[config.mk]
export PLATFORM = asap7
export DESIGN_NAME = instr_loader
export DESIGN_NICKNAME = d
export VERILOG_FILES = /design/src/rtl/mips_loader_pkg.sv /design/src/rtl/byte_assembler.sv /design/src/rtl/instr_loader.sv
export SDC_FILE = /design/constraint.sdc
export NUM_CORES = 1
export LEC_CHECK = 0
export BUFFER_PORTS_ARGS = -buffer_cell BUFx2_ASAP7_75t_R
export CAP_MARGIN = 15
export CORE_ASPECT_RATIO = 2
export CORE_UTILIZATION = 35
export CORNER = BC
export DETAILED_ROUTE_END_ITERATION = 16
export PLACE_DENSITY_LB_ADDON = 0.25
export REMOVE_ABC_BUFFERS = 1
export SLEW_MARGIN = 20
export SYNTH_ARGS = -nofsm -noshare
export SYNTH_HDL_FRONTEND = slang
export SYNTH_SLANG_ARGS = --single-unit
[constraint.sdc]
# times in ps, capacitances in fF
create_clock -name i_clk -period 260 [get_ports i_clk]
set_input_delay 26 -clock i_clk [delete_from_list [all_inputs] [get_ports i_clk]]
set_output_delay 26 -clock i_clk [all_outputs]
set_load 5 [all_outputs]
[src/rtl/mips_loader_pkg.sv]
// Shared definitions for the program loader: FSM state encodings, the default
// end-of-program marker and the byte packing factor.
package mips_loader_pkg;

  typedef enum logic [2:0] {
    ST_IDLE  = 3'd0,
    ST_RECV  = 3'd1,
    ST_WRITE = 3'd2,
    ST_CHECK = 3'd3,
    ST_DONE  = 3'd4
  } state_t;

  localparam logic [31:0] HALT_WORD_DEFAULT = 32'hFFFF_FFFF;
  localparam int          BYTES_PER_WORD    = 4;

  function automatic logic is_loading(input state_t s);
    return (s == ST_RECV) || (s == ST_WRITE) || (s == ST_CHECK);
  endfunction

endpackage

[src/rtl/byte_assembler.sv]
// Packs accepted bytes big-endian into a word; word_valid pulses combinationally
// with the 4th byte so the word can be registered on the same edge.
module byte_assembler
  import mips_loader_pkg::*;
#(
  parameter int BYTE_WIDTH = 8,
  parameter int DATA_WIDTH = 32
) (
  input  logic                  clk,
  input  logic                  rst,
  input  logic                  clear,
  input  logic                  accept,
  input  logic [BYTE_WIDTH-1:0] rx_byte,
  output logic [DATA_WIDTH-1:0] word,
  output logic                  word_valid
);

  localparam int HOLD_W = DATA_WIDTH - BYTE_WIDTH;

  // Only the first three bytes are stored; the 4th is taken straight from rx_byte.
  logic [HOLD_W-1:0] hold;
  logic [1:0]        cnt;

  always_ff @(posedge clk or posedge rst) begin
    if (rst) begin
      hold <= '0;
      cnt  <= '0;
    end else if (clear) begin
      hold <= '0;
      cnt  <= '0;
    end else if (accept) begin
      hold <= {hold[HOLD_W-BYTE_WIDTH-1:0], rx_byte};
      cnt  <= cnt + 2'd1;
    end
  end

  assign word_valid = accept && (cnt == 2'(BYTES_PER_WORD - 1));
  assign word       = {hold, rx_byte};

endmodule

[src/rtl/instr_loader.sv]
// Program loader: packs UART bytes into instruction words and writes them to
// consecutive instruction memory addresses until HALT or the memory is full.
// Optional trailer checksum enabled by defining LOADER_CHECKSUM_EN.
module instr_loader
  import mips_loader_pkg::*;
#(
  parameter int              DATA_WIDTH = 32,
  parameter int              ADDR_WIDTH = 32,
  parameter int              MEM_DEPTH  = 2048,
  parameter int              BYTE_WIDTH = 8,
  parameter logic [DATA_WIDTH-1:0] HALT_WORD = HALT_WORD_DEFAULT
) (
  input  logic                  i_clk,
  input  logic                  i_rst,
  input  logic                  i_start,
  input  logic [BYTE_WIDTH-1:0] i_rx_data,
  input  logic                  i_rx_valid,
  output logic [ADDR_WIDTH-1:0] o_mem_addr,
  output logic [DATA_WIDTH-1:0] o_mem_data,
  output logic                  o_mem_we,
  output logic                  o_mem_en,
  output logic                  o_busy,
  output logic                  o_done,
  output logic [11:0]           o_word_count,
  output logic                  o_overflow,
  output logic                  o_chk_err
);

  state_t                state, state_nx;
  logic                  start_ok, accept, word_valid, is_halt, last_slot;
  logic [DATA_WIDTH-1:0] word;

  assign start_ok  = i_start && ((state == ST_IDLE) || (state == ST_DONE));
  assign accept    = i_rx_valid && ((state == ST_RECV) || (state == ST_WRITE));
  assign is_halt   = (o_mem_data == HALT_WORD);
  assign last_slot = (o_mem_addr == ADDR_WIDTH'(MEM_DEPTH - 1));

  byte_assembler #(
    .BYTE_WIDTH (BYTE_WIDTH),
    .DATA_WIDTH (DATA_WIDTH)
  ) u_asm (
    .clk        (i_clk),
    .rst        (i_rst),
    .clear      (start_ok),
    .accept     (accept),
    .rx_byte    (i_rx_data),
    .word       (word),
    .word_valid (word_valid)
  );

  always_ff @(posedge i_clk or posedge i_rst) begin
    if (i_rst) state <= ST_IDLE;
    else       state <= state_nx;
  end

  always_comb begin
    state_nx = state;
    case (state)
      ST_IDLE, ST_DONE: if (i_start) state_nx = ST_RECV;
      ST_RECV:          if (word_valid) state_nx = ST_WRITE;
      ST_WRITE: begin
        if (is_halt)
`ifdef LOADER_CHECKSUM_EN
          state_nx = ST_CHECK;
`else
          state_nx = ST_DONE;
`endif
        else if (last_slot) state_nx = ST_DONE;
        else                state_nx = ST_RECV;
      end
      ST_CHECK:         if (i_rx_valid) state_nx = ST_DONE;
      default:          state_nx = ST_IDLE;
    endcase
  end

  always_comb begin
    o_mem_we = 1'b0;
    o_mem_en = 1'b0;
    o_busy   = is_loading(state);
    o_done   = (state == ST_DONE);
    if (state == ST_WRITE) begin
      o_mem_we = 1'b1;
      o_mem_en = 1'b1;
    end
  end

  // o_mem_data keeps the last written word; address advances only after a write.
  always_ff @(posedge i_clk or posedge i_rst) begin
    if (i_rst) begin
      o_mem_addr   <= '0;
      o_mem_data   <= '0;
      o_word_count <= '0;
      o_overflow   <= 1'b0;
    end else begin
      if (start_ok) begin
        o_mem_addr   <= '0;
        o_word_count <= '0;
        o_overflow   <= 1'b0;
      end
      if (word_valid) o_mem_data <= word;
      if (state == ST_WRITE) begin
        o_mem_addr <= o_mem_addr + ADDR_WIDTH'(1);
        if (o_word_count != 12'(MEM_DEPTH)) o_word_count <= o_word_count + 12'd1;
        if (!is_halt && last_slot) o_overflow <= 1'b1;
      end
    end
  end

`ifdef LOADER_CHECKSUM_EN
  logic [BYTE_WIDTH-1:0] csum;

  always_ff @(posedge i_clk or posedge i_rst) begin
    if (i_rst) begin
      csum      <= '0;
      o_chk_err <= 1'b0;
    end else begin
      if (start_ok) begin
        csum      <= '0;
        o_chk_err <= 1'b0;
      end
      if (accept) csum <= csum ^ i_rx_data;
      if ((state == ST_CHECK) && i_rx_valid) o_chk_err <= (i_rx_data != csum);
    end
  end
`else
  assign o_chk_err = 1'b0;
`endif

endmodule

After elaboration in Yosys (flattened, before gate mapping):

Cells that the tools add are included.

* $add $sub $neg: 3
* equal/unequal tests: 11
* mux-type cells: 19
* reduce and logical (&&, ||, !) cells: 13

Operators with widths (count)
* 32-bit 2-to-1 mux: 2
* 24-bit 2-to-1 mux: 2
* 12-bit 2-to-1 mux: 3
* 32-bit by 1-bit adder with 32-bit output, second input constant: 1
* 32-bit by 11-bit equality test with 1-bit output, second input constant: 1
* 32-bit equality test, second input constant: 1
* 3-bit 2-to-1 mux: 5
* 12-bit by 1-bit adder with 12-bit output, second input constant: 1
* 12-bit != test, second input constant: 1
* 3-bit case mux with 4 select lines: 1
* 3-bit by 2-bit equality test with 1-bit output, second input constant: 2
* 1-bit logical AND: 4
* 1-bit 2-to-1 mux: 4
* 2-bit 2-to-1 mux: 2
* 2-bit != test, second input constant: 2
* 2-bit nonzero test: 2
* 3-bit by 1-bit equality test with 1-bit output, second input constant: 1
* 3-bit equality test, second input constant: 1
* 3-bit zero test: 1
* 1-bit logical OR: 3
* 3-bit AND reduction: 1
* 2-bit by 1-bit adder with 2-bit output, second input constant: 1
* 2-bit equality test, second input constant: 1
* 2-bit by 1-bit != test with 1-bit output, second input constant: 1
* 2 further kinds: 2

* bits in registers: 106
* output and inout bits: 82

Depth between registers and ports, before layout:

Gate-level depths: netlist (run 1).

* depth in word-level cells: 6
* mapped depth: 8

Hierarchy:

From an unflattened synthesis (run 1), not the netlist that was laid out.

* cell total of the unflattened synthesis: 594
* area, all modules: 81.167 sq um

Modules (own cells, without submodules)
* instr_loader: times used 1, cells each 472, area an instance 62.650 sq um, seq. area each 30.326 sq um
* byte_assembler: times used 1, cells each 122, area an instance 18.517 sq um, seq. area each 9.856 sq um

Worst setup path before layout (run 1):

No wires, ideal clock.

* path kind: register -> register
* start: reg o_mem_addr[1]
* end: reg o_mem_addr[29]
* setup time: 5.4 ps
* arrival: 225.0 ps
* data required time: 254.6 ps
* slack: 29.5 ps
* cell stages (with the launch flop): 7
* path buffers: 1
* cell sequence: DFFASRHQNx1 OR5x1 OR5x1 BUFx3 OR5x1 OA211x2 AO21x1

* longest elaborated chain between the ends: 2

RTL lines
* start, declared: RTL line instr_loader.sv:18 `output logic [ADDR_WIDTH-1:0] o_mem_addr,`
* start signal, assigned: RTL line instr_loader.sv:102 `o_mem_addr <= o_mem_addr + ADDR_WIDTH'(1);`
* 32-bit by 1-bit adder with 32-bit output: RTL line instr_loader.sv:102
* 32-bit 2-to-1 mux: RTL line instr_loader.sv:101 `if (state == ST_WRITE) begin`

Every way passes these cells.
A chain may end at the register's enable or synchronous reset.

Final worst setup path (run 1):

* start: reg state[2]
* end: out o_mem_en

* longest elaborated chain between the ends: 2

RTL lines
* start, declared: RTL line instr_loader.sv:29 `state_t state, state_nx;`
* start signal, assigned: RTL line instr_loader.sv:53 `else state <= state_nx;`
* 3-bit by 2-bit equality test with 1-bit output: RTL line instr_loader.sv:81 `if (state == ST_WRITE) begin`
* 1-bit 2-to-1 mux: RTL line instr_loader.sv:81
* end, declared: RTL line instr_loader.sv:21 `output logic o_mem_en,`

Every way passes these cells.

==> results of run 1 <==
## Yosys cell counts, drive strengths merged, types with 19 or more instances
master	count
NOR2	23
OR2	22
BUF	34
AND3	28
NAND2	38
OR4	22
OR3	27
AO21	39
OA21	44
INV	103
DFFASRHQN	106
OA211	19
OAI21	26
## sequential cells by signal (all words and copies together), names as in the netlist
name          count
o_mem_addr       32
o_mem_data       32
u_asm.cnt         2
u_asm.hold       24
o_overflow        1
o_word_count     12
state             3
## placed cells by master, fill, tap and decap left out, drive strengths merged, types with 16 or more instances in the layout
cell and n:
BUF 146, DFFASRHQN 106, TIEHI 106, INV 104, OA21 44, AO21 39
NAND2 38, AND3 28, OR3 27, OAI21 26, NOR2 23, OR4 22
OR2 22, OA211 19, OR5 16
## timing repair
action                                  4_1_cts  5_1_grt
endpoints found under the hold margin        17        0
hold buffers                                 17        0
setup buffers                                 0        0
endpoints found under the setup margin        0        2
resized for setup                             0        1
## worst max-delay path: stages (launching register included)
cell         delay [ps]
DFFASRHQNx1          55
INVx1                30
OR3x1                30
INVx2                18
BUFx2                25
## kinds of logic (layout without fill, tap and decap cells)
logic type / after synthesis / in the layout / share of synthesized area, %
AO/OA/AOI/OAI: 134 / 134 / 17.8
XOR/XNOR: 1 / 1 / 0.202
AND/OR/NAND/NOR: 190 / 190 / 22.5
buffers and inverters: 137 / 250 / 8.91
other: 2 / 107 / 0.110
flip-flops: 106 / 106 / 50.5
## how the worst min path moves through the flow
stage | from | endpoint | slack (ps)
final | i_start | state[1] | 7
after global routing | i_start | state[1] | 6
after CTS | i_start | state[1] | 5
after detailed placement | u_asm.hold[8] | u_asm.hold[16] | 41
after global placement | u_asm.hold[9] | u_asm.hold[17] | 41
after floorplan | i_rx_data[0] | u_asm.hold[0] | 31
## area by class of cell
class | instances | area [um2]
tie | 107 | 4.68
timing repair buffer | 133 | 10.3
multi-input combinational | 325 | 32.2
inverter | 103 | 4.53
sequential | 106 | 40.2
tap | 156 | 4.55
clock inverter | 1 | 0.0729
clock buffer | 13 | 1.69
fill | 1182 | 125
## routing by layer
metal  GRT usage, %  vias up  routed length, um
M1                -     2220                  -
M2             14.6     3371                636
M3             18.2      261               1070
M4             1.93       53                117
M5             2.70        0                 56
M6                0        0                  0
M7                0        -                  0
## stage by stage
stage | setup WS, ps | setup TNS [ps] | instances
2_1_floorplan | -56.9 | -1633 | 641
3_3_place_gp | 30.5 | 0 | 913
3_5_place_dp | 28.6 | 0 | 913
4_1_cts | 5.49 | 0 | 944
5_1_grt | 7.84 | 0 | 944
6_report | 21.7 | 0 | 944
## power groups by stage
stage	registers, W	logic, W	clock network [W]
floorplan	0.000787	0.000608	0
global placement	0.000804	0.000771	0
detailed placement	0.000807	0.000777	0
CTS	0.000793	0.000787	0.000369
global route	0.000802	0.000817	0.000385
finish	0.000790	0.000783	0.000367
==> impl_results.md, run 1 <==
* Post-Synthesis Mean Instance Area at 0.140 um2
* DP HPWL at 1390 um
* Startpoint Class: register
* DRC violations left at 0
* Reg-to-Reg Start: o_mem_addr[5]
* #FFs+latches synth at 106
* Routed Antenna Nets at 0
* First-pass GRT wire length at 2900 um
* DIE HEIGHT at 23.3 um
* Top cells by area, synth: DFFASRHQNx1, INVx1, OA21x2
* Total gr overflow at 0
* Die area at 295 um2
* Reg power frac at 40.7%
* Worst skew pair latency at 51 ps
* Clk pwr share at 18.9%
* Final setup vio count at 0
* IO Pins at 94
* Fin area at 98.2 um2
* Core Region at 223 um2
* Total power at 0.00194 W
* Buffers added on ports at 92
* Worst Tran Pin Value at 130 ps
* Switch share at 40.8%
* Area growth, synth to finish at 23.4%
* Yosys cell types at 31
* Relative slew slack at 59.4%
* Worst r2r dst: o_mem_addr[22]
* Number of synthesis warnings at 1
* Fin crit period at 238 ps
* Nets@finish at 797
* Yosys top cell area share at 50.5%
* Routed vias/inst at 6.26
* Via count at 5905
* Final hold violation count at 0
* Share of layout cells above drive strength 1 at 30.6%
* Sequential fraction of the synthesis area at 50.5%
* Hold path depth at 3
* Crit path DAT at 212 ps
* Crit path kind: reg2out
* # rows at 78
* Critical Path End: o_mem_en
* Worst-path clk slew at 22 ps
* Pint at 0.00115 W
* H-tree depth at 3
* Die X at 12.7 um
* Combinational power share at 40.3%
* Drt pass-1 iters at 4
* # clock sinks at 106
* Worst hold path type: in2reg
* Fin crit share at 91.7%
* Iteration-0 DRC Markers at 175
* CP required at 234 ps
* Pins over their slew limit at 0
* Dominant cell type by area after synthesis: DFFASRHQNx1
* Worst setup path start: state[2]
* Initial Utilization at 35.7%
* Crit Path Max Fanout at 12
* Async SR Flop Fraction at 100%
* Synthesized instance count at 570
* Unrepaired setup endpoints after global routing: no
* Vias in the first global route at 5690
* Worst hold slack at 6.60 ps
* R2R setup slack at 24 ps
* Reg2Reg Depth at 6
* Wirelength per Cell at 1.99 um
* Fmax at 4.20 GHz
* Max Cap Violations at 0
* Status: complete, no violations
* CTS tree: done
* Fin util at 44.0%
* Post-Synthesis Cell Area at 79.5 um2
* Root Buffer: BUFx4
* Total GRT Usage at 7.76%
* CTS Buf Count at 9
* Max clock buf depth at 2
* Leakage at 48.4 nW
* P per Cell Area at 19800 mW/mm2
* DRT Wirelength at 1880 um
* Psw at 0.000791 W
* Crit path capture type: output port
* GPL Wtd Cong at 0.548
* N_diodes at 0
* Largest net degree at the start of global routing at 45
* Final Skew at 3.96 ps
* Post-DP Area at 95.2 um2
* Ys flop type: DFFASRHQNx1
* Max VDD drop at 0.00571 V
Power figures use the tool's default switching activity.
==> inputs of run 2 (changes only) <==
SYNTH_HIERARCHICAL = 1   (was unset)
SYNTH_MINIMUM_KEEP_SIZE = 0   (was unset)
==> run 2 against run 1 <==
Effect of this change:
- sequential share of layout area is 0.19 points lower
- utilization down 0.79 points
- clock skew fell by 0.48 ps
- die area is 1.8% higher
- clock-buffer cell count shrank 4
- wire length fell by 2.7%
- highest routed layer unchanged
- clock power increased by 11%
- sequential power grew 18%
- final area up 0.48%
- first-iteration DRC count down 28%
- total power up 25%
- largest cell class unchanged
- global-route usage fell by 0.39 points
==> impl_results.md, run 2 <==
* R2R setup slack at 9 ps (-14 ps)
* Fin crit period at 251 ps (+12.2 ps)
* Die area at 301 um2 (+1.8%)
* Final Skew at 3.48 ps (-0.480 ps)
* Reg-to-Reg Start: o_mem_addr[2]
* Worst-path clk slew at 16 ps (-6 ps)
* P per Cell Area at 24700 mW/mm2 (+25%)
* First-pass GRT wire length at 2840 um (-2.3%)
* Post-Synthesis Cell Area at 81.2 um2 (+2.0%)
* Top cells by count, synth: INVx1, DFFASRHQNx1, NAND2x1
* Worst Tran Pin Value at 173 ps (+43.1 ps)
* Crit path kind: reg2reg
* Final setup vio count at 0 (unchanged)
* Final hold violation count at 0 (unchanged)
* Pins over their slew limit at 0 (unchanged)
* Yosys cell types at 32 (+3.2%)
* Root Buffer: BUFx8
* Cell family with most CP delay: simple AND/OR/NAND/NOR gates
* Max VDD drop at 0.00648 V (+14%)
* DIE HEIGHT at 23.5 um (+0.93%)
* Critical Path, Cell by Cell: OR4x1, OR5x1, OR5x1, OA211x2, AO21x2
* Routed Antenna Nets at 0 (unchanged)
* Crit Path Max Fanout at 12 (unchanged)
* Top cells by area, synth: DFFASRHQNx1, INVx1, NAND2x1
* Most common cell in the netlist: INVx1
* Share of layout cells above drive strength 1 at 31.0% (+0.42 points)
* Post-DP Area at 95.8 um2 (+0.64%)
* IO Pins at 94 (unchanged)
* Startpoint Class: register
* Non-Filler Instances at 958 (+1.5%)
* Setup ws final at 9.46 ps (-12.2 ps)
* Via count at 5815 (-1.5%)
* Reg2Reg Depth at 5 (-1)
* Wirelength per Cell at 1.91 um (-4.1%)
* Fin crit share at 96.4% (+4.7 points)
* Total GRT Usage at 7.37% (-0.39 points)
* CP required at 299 ps (+65 ps)
* DP HPWL at 1360 um (-2.7%)
* #FFs+latches synth at 106 (unchanged)
* CTS tree: done
* Yosys top cell area share at 49.5% (-1.0 points)
* CP peak stage delay at 64 ps (+9 ps)
* Area growth, synth to finish at 21.5%
* Buffers & Inverters on Critical Path at 0 (-3)
* Drt pass-1 iters at 3 (-1)
* Multi-input gate area at 32.3 um2 (+0.36%)
* Placed cells at 933 (+2.2%)
* Fill cell count at 1257 (+6.3%)
* Largest net degree at the start of global routing at 38 (-16%)
* Buffers added on ports at 92 (unchanged)
* Core Region at 228 um2 (+2.3%)
* Dominant cell type by area after synthesis: DFFASRHQNx1
* Worst hold path type: in2async
* Synthesized instance count at 594 (+4.2%)
* Fmax at 3.99 GHz (-4.9%)
* Sequential fraction of the synthesis area at 49.5% (-1.0 points)
* Setup slack at placement at 13.5 ps (-15.2 ps)
* # rows at 79 (+1.3%)
* Slowest-stage cell, CP: OR5x1
* Leakage at 49.5 nW (+2.3%)
* CTS Buf Count at 9 (unchanged)
* Max Cap Violations at 0 (unchanged)
* H-tree depth at 3 (unchanged)
* Routed vias/inst at 6.07 (-3.0%)
* Fin area at 98.6 um2 (+0.48%)
* Max clock buf depth at 2 (unchanged)
* Most common cell on crit path: OR5x1
* GPL Wtd Cong at 0.524 (-4.4%)
* DRT Wirelength at 1830 um (-2.7%)
* DRC violations left at 0 (unchanged)
* Worst r2r dst: o_mem_addr[23]
* Crit path DAT at 289 ps (+77 ps)
* Vias in the first global route at 5458 (-4.1%)
* Die X at 12.8 um (+0.85%)
* Commonest non-fill, non-tap cell in the layout: INVx1
* N_diodes at 0 (unchanged)
* Async SR Flop Fraction at 100% (unchanged)
* Crit path capture type: register
* Ys flop type: DFFASRHQNx1
* Post-Synthesis Mean Instance Area at 0.137 um2 (-2.1%)
* Iteration-0 DRC Markers at 126 (-28%)
* Relative slew slack at 45.9% (-13 points)
* Nets@finish at 807 (+1.3%)
* Unrepaired setup endpoints after global routing: no
* Area occupied by registers at 40.2 um2 (unchanged)
* Commonest non-fill, non-tap cells in the layout: INVx1, DFFASRHQNx1, TIEHIx1, BUFx2, NAND2x1
* Initial Utilization at 35.6% (-0.098 points)
* Worst skew pair latency at 44 ps (-7 ps)
* Total gr overflow at 0 (unchanged)
* # clock sinks at 106 (unchanged)
* Largest regs: o_mem_addr x32, o_mem_data x32, u_asm/hold x24
* Status: complete, no violations
* Number of synthesis warnings at 33 (+32)
-- run 2: cell types whose count changed after synthesis, moves of 9 or more --
cell / change
NAND2x1: +21
OA211x2: +23
OR3x1: -11
OR5x1: -9
OAI21x1: -21
INVx1: +20
-- run 2: cells by family (layout without fill, tap and decap cells) --
family / count (synthesis) / in the layout / synth area share [%]
AND/OR/NAND/NOR: 196 / 196 / 22.6
buffers and inverters: 157 / 259 / 10.5
AO/OA/AOI/OAI: 128 / 128 / 16.4
flip-flops: 106 / 106 / 49.5
XOR/XNOR: 4 / 4 / 0.790
other: 3 / 107 / 0.162
-- run 2: layer usage --
metal / up-vias / track usage (%) / wire (um) / part of all wire [%]
M7: - / 0 / 0 / 0
M6: 0 / 0 / 0 / 0
M5: 0 / 2.03 / 47 / 2.6
M4: 48 / 2.09 / 127 / 6.9
M3: 269 / 16.8 / 1020 / 56
M2: 3271 / 14.8 / 636 / 35
M1: 2227 / - / - / -
-- run 2: final cells by class --
class	instances	area share, %
clock inverters	7	0.650
multi-input cells	328	32.8
flip-flops and latches	106	40.7
repair buffers	119	9.18
clock buffers	9	1.60
tie cells	107	4.74
inverters	124	5.68
well taps	158	4.67
-- run 2: worst max-delay path by stage --
stage | startpoint | to | slack (ps) | depth (start not counted)
3_3_place_gp | o_mem_addr[0] | o_mem_addr[23] | 15 | 5
6_report | o_mem_addr[2] | o_mem_addr[23] | 9 | 5
2_1_floorplan | state[1] | state[0] | -216 | 9
3_5_place_dp | o_mem_addr[0] | o_mem_addr[23] | 13 | 5
5_1_grt | state[2] | o_mem_we | 3 | 4
4_1_cts | state[2] | o_mem_we | 10 | 4
-- run 2: worst register-to-register path, delay by kind of cell, from the launching register on --
kind	cells	stage delay, ps
and+or+nand+nor	3	143
AOI/OAI and AO/OA	2	51
DFF	1	51
-- run 2: timing repair --
action | 4_1_cts | 5_1_grt
hold buffers | 9 | 0
endpoints found under the hold margin | 12 | 0
gates resized for setup | 0 | 0
setup buffers | 0 | 0
-- run 2: through the flow --
step / util, % / setup TNS (ps) / power [W] / hold slack [ps]
after floorplan: - / -6773 / 0.00182 / 30.4
after global placement: 42.0 / 0 / 0.00204 / 43.2
after detailed placement: 42.0 / 0 / 0.00204 / 43.5
after CTS: 43.3 / 0 / 0.00245 / 6.37
after global routing: 43.3 / 0 / 0.00252 / 5.60
final: 43.3 / 0 / 0.00243 / 7.35
-- run 2: report_power, final --
part	switching, W	internal [W]
logic	0.000600	0.000491
registers	0.000168	0.000765
clock network	0.000232	0.000175
total	0.00100	0.00143
==> inputs of run 3 (changes only) <==
SLEW_MARGIN = 5   (was 20)
clock period = 255 ps   (was 260 ps; I/O delays follow)
==> run 3 against run 2 <==
Effect of this change:
- total power grew 3.4%
- flip-flop and latch count is the same
- register-to-register slack gained 8 ps
- via count grew 0.62%
- clock power grew 7.8%
- die area is the same
- setup slack gained 3.6 ps
- utilization grew 0.34 points
- non-clock buffer count grew 2
- critical path type is now reg2out
- sequential power grew 2%
- global-route usage grew 0.070 points
- sequential share of layout area shrank 0.32 points
==> impl_results.md, run 3 (same netlist as run 2, synthesis figures left out) <==
* Worst Tran Pin Value at 169 ps (-3.78 ps)
* Slowest-stage cell, CP: DFFASRHQNx1
* Vias in the first global route at 5503 (+0.82%)
* Final hold violation count at 0 (unchanged)
* Largest net degree at the start of global routing at 46 (+21%)
* Fin crit period at 242 ps
* Core Region at 228 um2 (unchanged)
* Iteration-0 DRC Markers at 85 (-33%)
* Via count at 5851 (+0.62%)
* Max VDD drop at 0.00542 V (-16%)
* Max Cap Violations at 0 (unchanged)
* # clock sinks at 106 (unchanged)
* H-tree depth at 3 (unchanged)
* Wirelength per Cell at 1.90 um (-0.70%)
* Die X at 12.8 um (unchanged)
* M4 wire len at 127 um (unchanged)
* Fmax at 4.13 GHz
* GPL Wtd Cong at 0.530 (+1.1%)
* Crit path kind: reg2out
* Worst-path clk slew at 17 ps (about the same)
* CTS tree: done
* Max clock buf depth at 2 (unchanged)
* WL M3 at 1030 um (+1.1%)
* Postcts setup bufs at 0 (unchanged)
* Fill cell count at 1261 (+0.32%)
* Worst skew pair latency at 44 ps (about the same)
* Cell family with most CP delay: flip-flops
* Commonest non-fill, non-tap cells in the layout: INVx1, DFFASRHQNx1, TIEHIx1, BUFx2, NAND2x1
* Crit path capture type: output port
* Final setup vio count at 0 (unchanged)
* Setup slack at placement at 24.6 ps (+11.1 ps)
* Initial Utilization at 35.6% (unchanged)
* Total gr overflow at 0 (unchanged)
* Total GRT Usage at 7.44% (+0.070 points)
* Relative slew slack at 47.1% (+1.2 points)
* Crit path DAT at 216 ps (-73 ps)
* N_diodes at 0 (unchanged)
* Largest regs: o_mem_addr x32, o_mem_data x32, u_asm/hold x24
* Clk pwr share at 17.5% (+0.7 points)
* Routed vias/inst at 6.09 (+0.41%)
* Psw at 0.00102 W (+2.2%)
* Drt pass-1 iters at 3 (unchanged)
* Buffers added on ports at 92 (unchanged)
* Worst hold path type: in2async
* CP required at 230 ps (-69 ps)
* Worst hold slack at 4.54 ps (-2.81 ps)
* Setup ws final at 13.1 ps (+3.63 ps)
* Share of layout cells above drive strength 1 at 31.3% (+0.30 points)
* Nets@finish at 809 (+0.25%)
* DP HPWL at 1380 um (+1.5%)
* Startpoint Class: register
* Routed M2 length at 622 um (-2.2%)
* DRT Wirelength at 1820 um (-0.49%)
* Root Buffer: BUFx8
* Critical Path, Cell by Cell: NAND2x2, OR2x2, INVx1, BUFx2
* Status: complete, no violations
* Buffers & Inverters on Critical Path at 2 (+2)
* CP peak stage delay at 59 ps (-5 ps)
* Pint at 0.00149 W (+4.3%)
* Commonest non-fill, non-tap cell in the layout: INVx1
* Fin crit share at 94.9%
* CTS Buf Count at 9 (unchanged)
* DRC violations left at 0 (unchanged)
* DIE HEIGHT at 23.5 um (unchanged)
* Unrepaired setup endpoints after global routing: no
* First-pass GRT wire length at 2860 um (+0.88%)
* IO Pins at 94 (unchanged)
* Die area at 301 um2 (unchanged)
* Switch share at 40.6% (-0.48 points)
* P per Cell Area at 25300 mW/mm2 (+2.6%)
* Area growth, synth to finish at 22.5%
* Combinational power share at 44.6% (-0.3 points)
* Leakage at 50.3 nW (+1.6%)
* Reg power frac at 37.9% (-0.5 points)
* Routed Antenna Nets at 0 (unchanged)
* Crit Path Max Fanout at 10 (-2)
* Pins over their slew limit at 0 (unchanged)
* Final Skew at 4.56 ps (+1.08 ps)
* # rows at 79 (unchanged)
-- run 3: final cells by class --
class,instances,area [um2],share of cell area (%)
multi-input combinational,328,32.4,32.6
timing repair buffer,121,9.40,9.46
tap,158,4.61,4.63
tie,107,4.68,4.71
inverter,124,5.60,5.63
sequential,106,40.2,40.4
clock buffer,10,1.81,1.82
clock inverter,6,0.773,0.777
-- run 3: worst min-delay path, cell delays in order --
cell   delay [ps]
BUFx2          10
BUFx2          14
INVx2          22
-- run 3: routing by layer --
metal	part of all wire, %	vias up	track usage [%]
M6	0	0	0
M1	-	2231	-
M2	34	3337	14.8
M7	0	-	0
M3	56	238	17.2
M4	7.0	45	1.98
M5	2.3	0	1.83
-- run 3: power by group through the flow --
stage	sequential (W)	clock (W)	combinational (W)
after global placement	0.000969	0	0.00112
after global routing	0.000968	0.000461	0.00118
after detailed placement	0.000970	0	0.00113
after CTS	0.000957	0.000444	0.00113
after floorplan	0.000950	0	0.000907
final	0.000953	0.000440	0.00112
-- run 3: final timing paths --
kind                                      from        endpoint  slack [ps]  depth (start not counted)
worst max register to register        state[1]  o_mem_data[20]          18                          8
max in group asynchronous                i_rst   u_asm/hold[3]         189                          3
worst max-delay path                  state[2]        o_mem_we          13                          4
worst min register to register  u_asm/hold[23]  o_mem_data[31]          46                          2
min in group i_clk                i_rx_data[2]   o_mem_data[2]           6                          3
worst min-delay path                     i_rst  o_mem_data[30]           5                          3
-- run 3: what timing repair did --
item | 4_1_cts | 5_1_grt
hold endpoints to repair | 27 | 0
hold buffers | 9 | 0
setup endpoints to repair | 0 | 2
gates resized for setup | 0 | 1
-- run 3: metrics by stage --
stage / power (W) / util, % / cells / area, um2 / TNS (ps)
after global routing: 0.00261 / 43.6 / 960 / 99.4 / 0
after global placement: 0.00209 / 42.1 / 935 / 96.1 / 0
after detailed placement: 0.00210 / 42.1 / 935 / 96.1 / 0
final: 0.00252 / 43.6 / 960 / 99.4 / 0
after CTS: 0.00253 / 43.6 / 960 / 99.4 / 0
after floorplan: 0.00186 / - / 665 / 82.7 / -7073
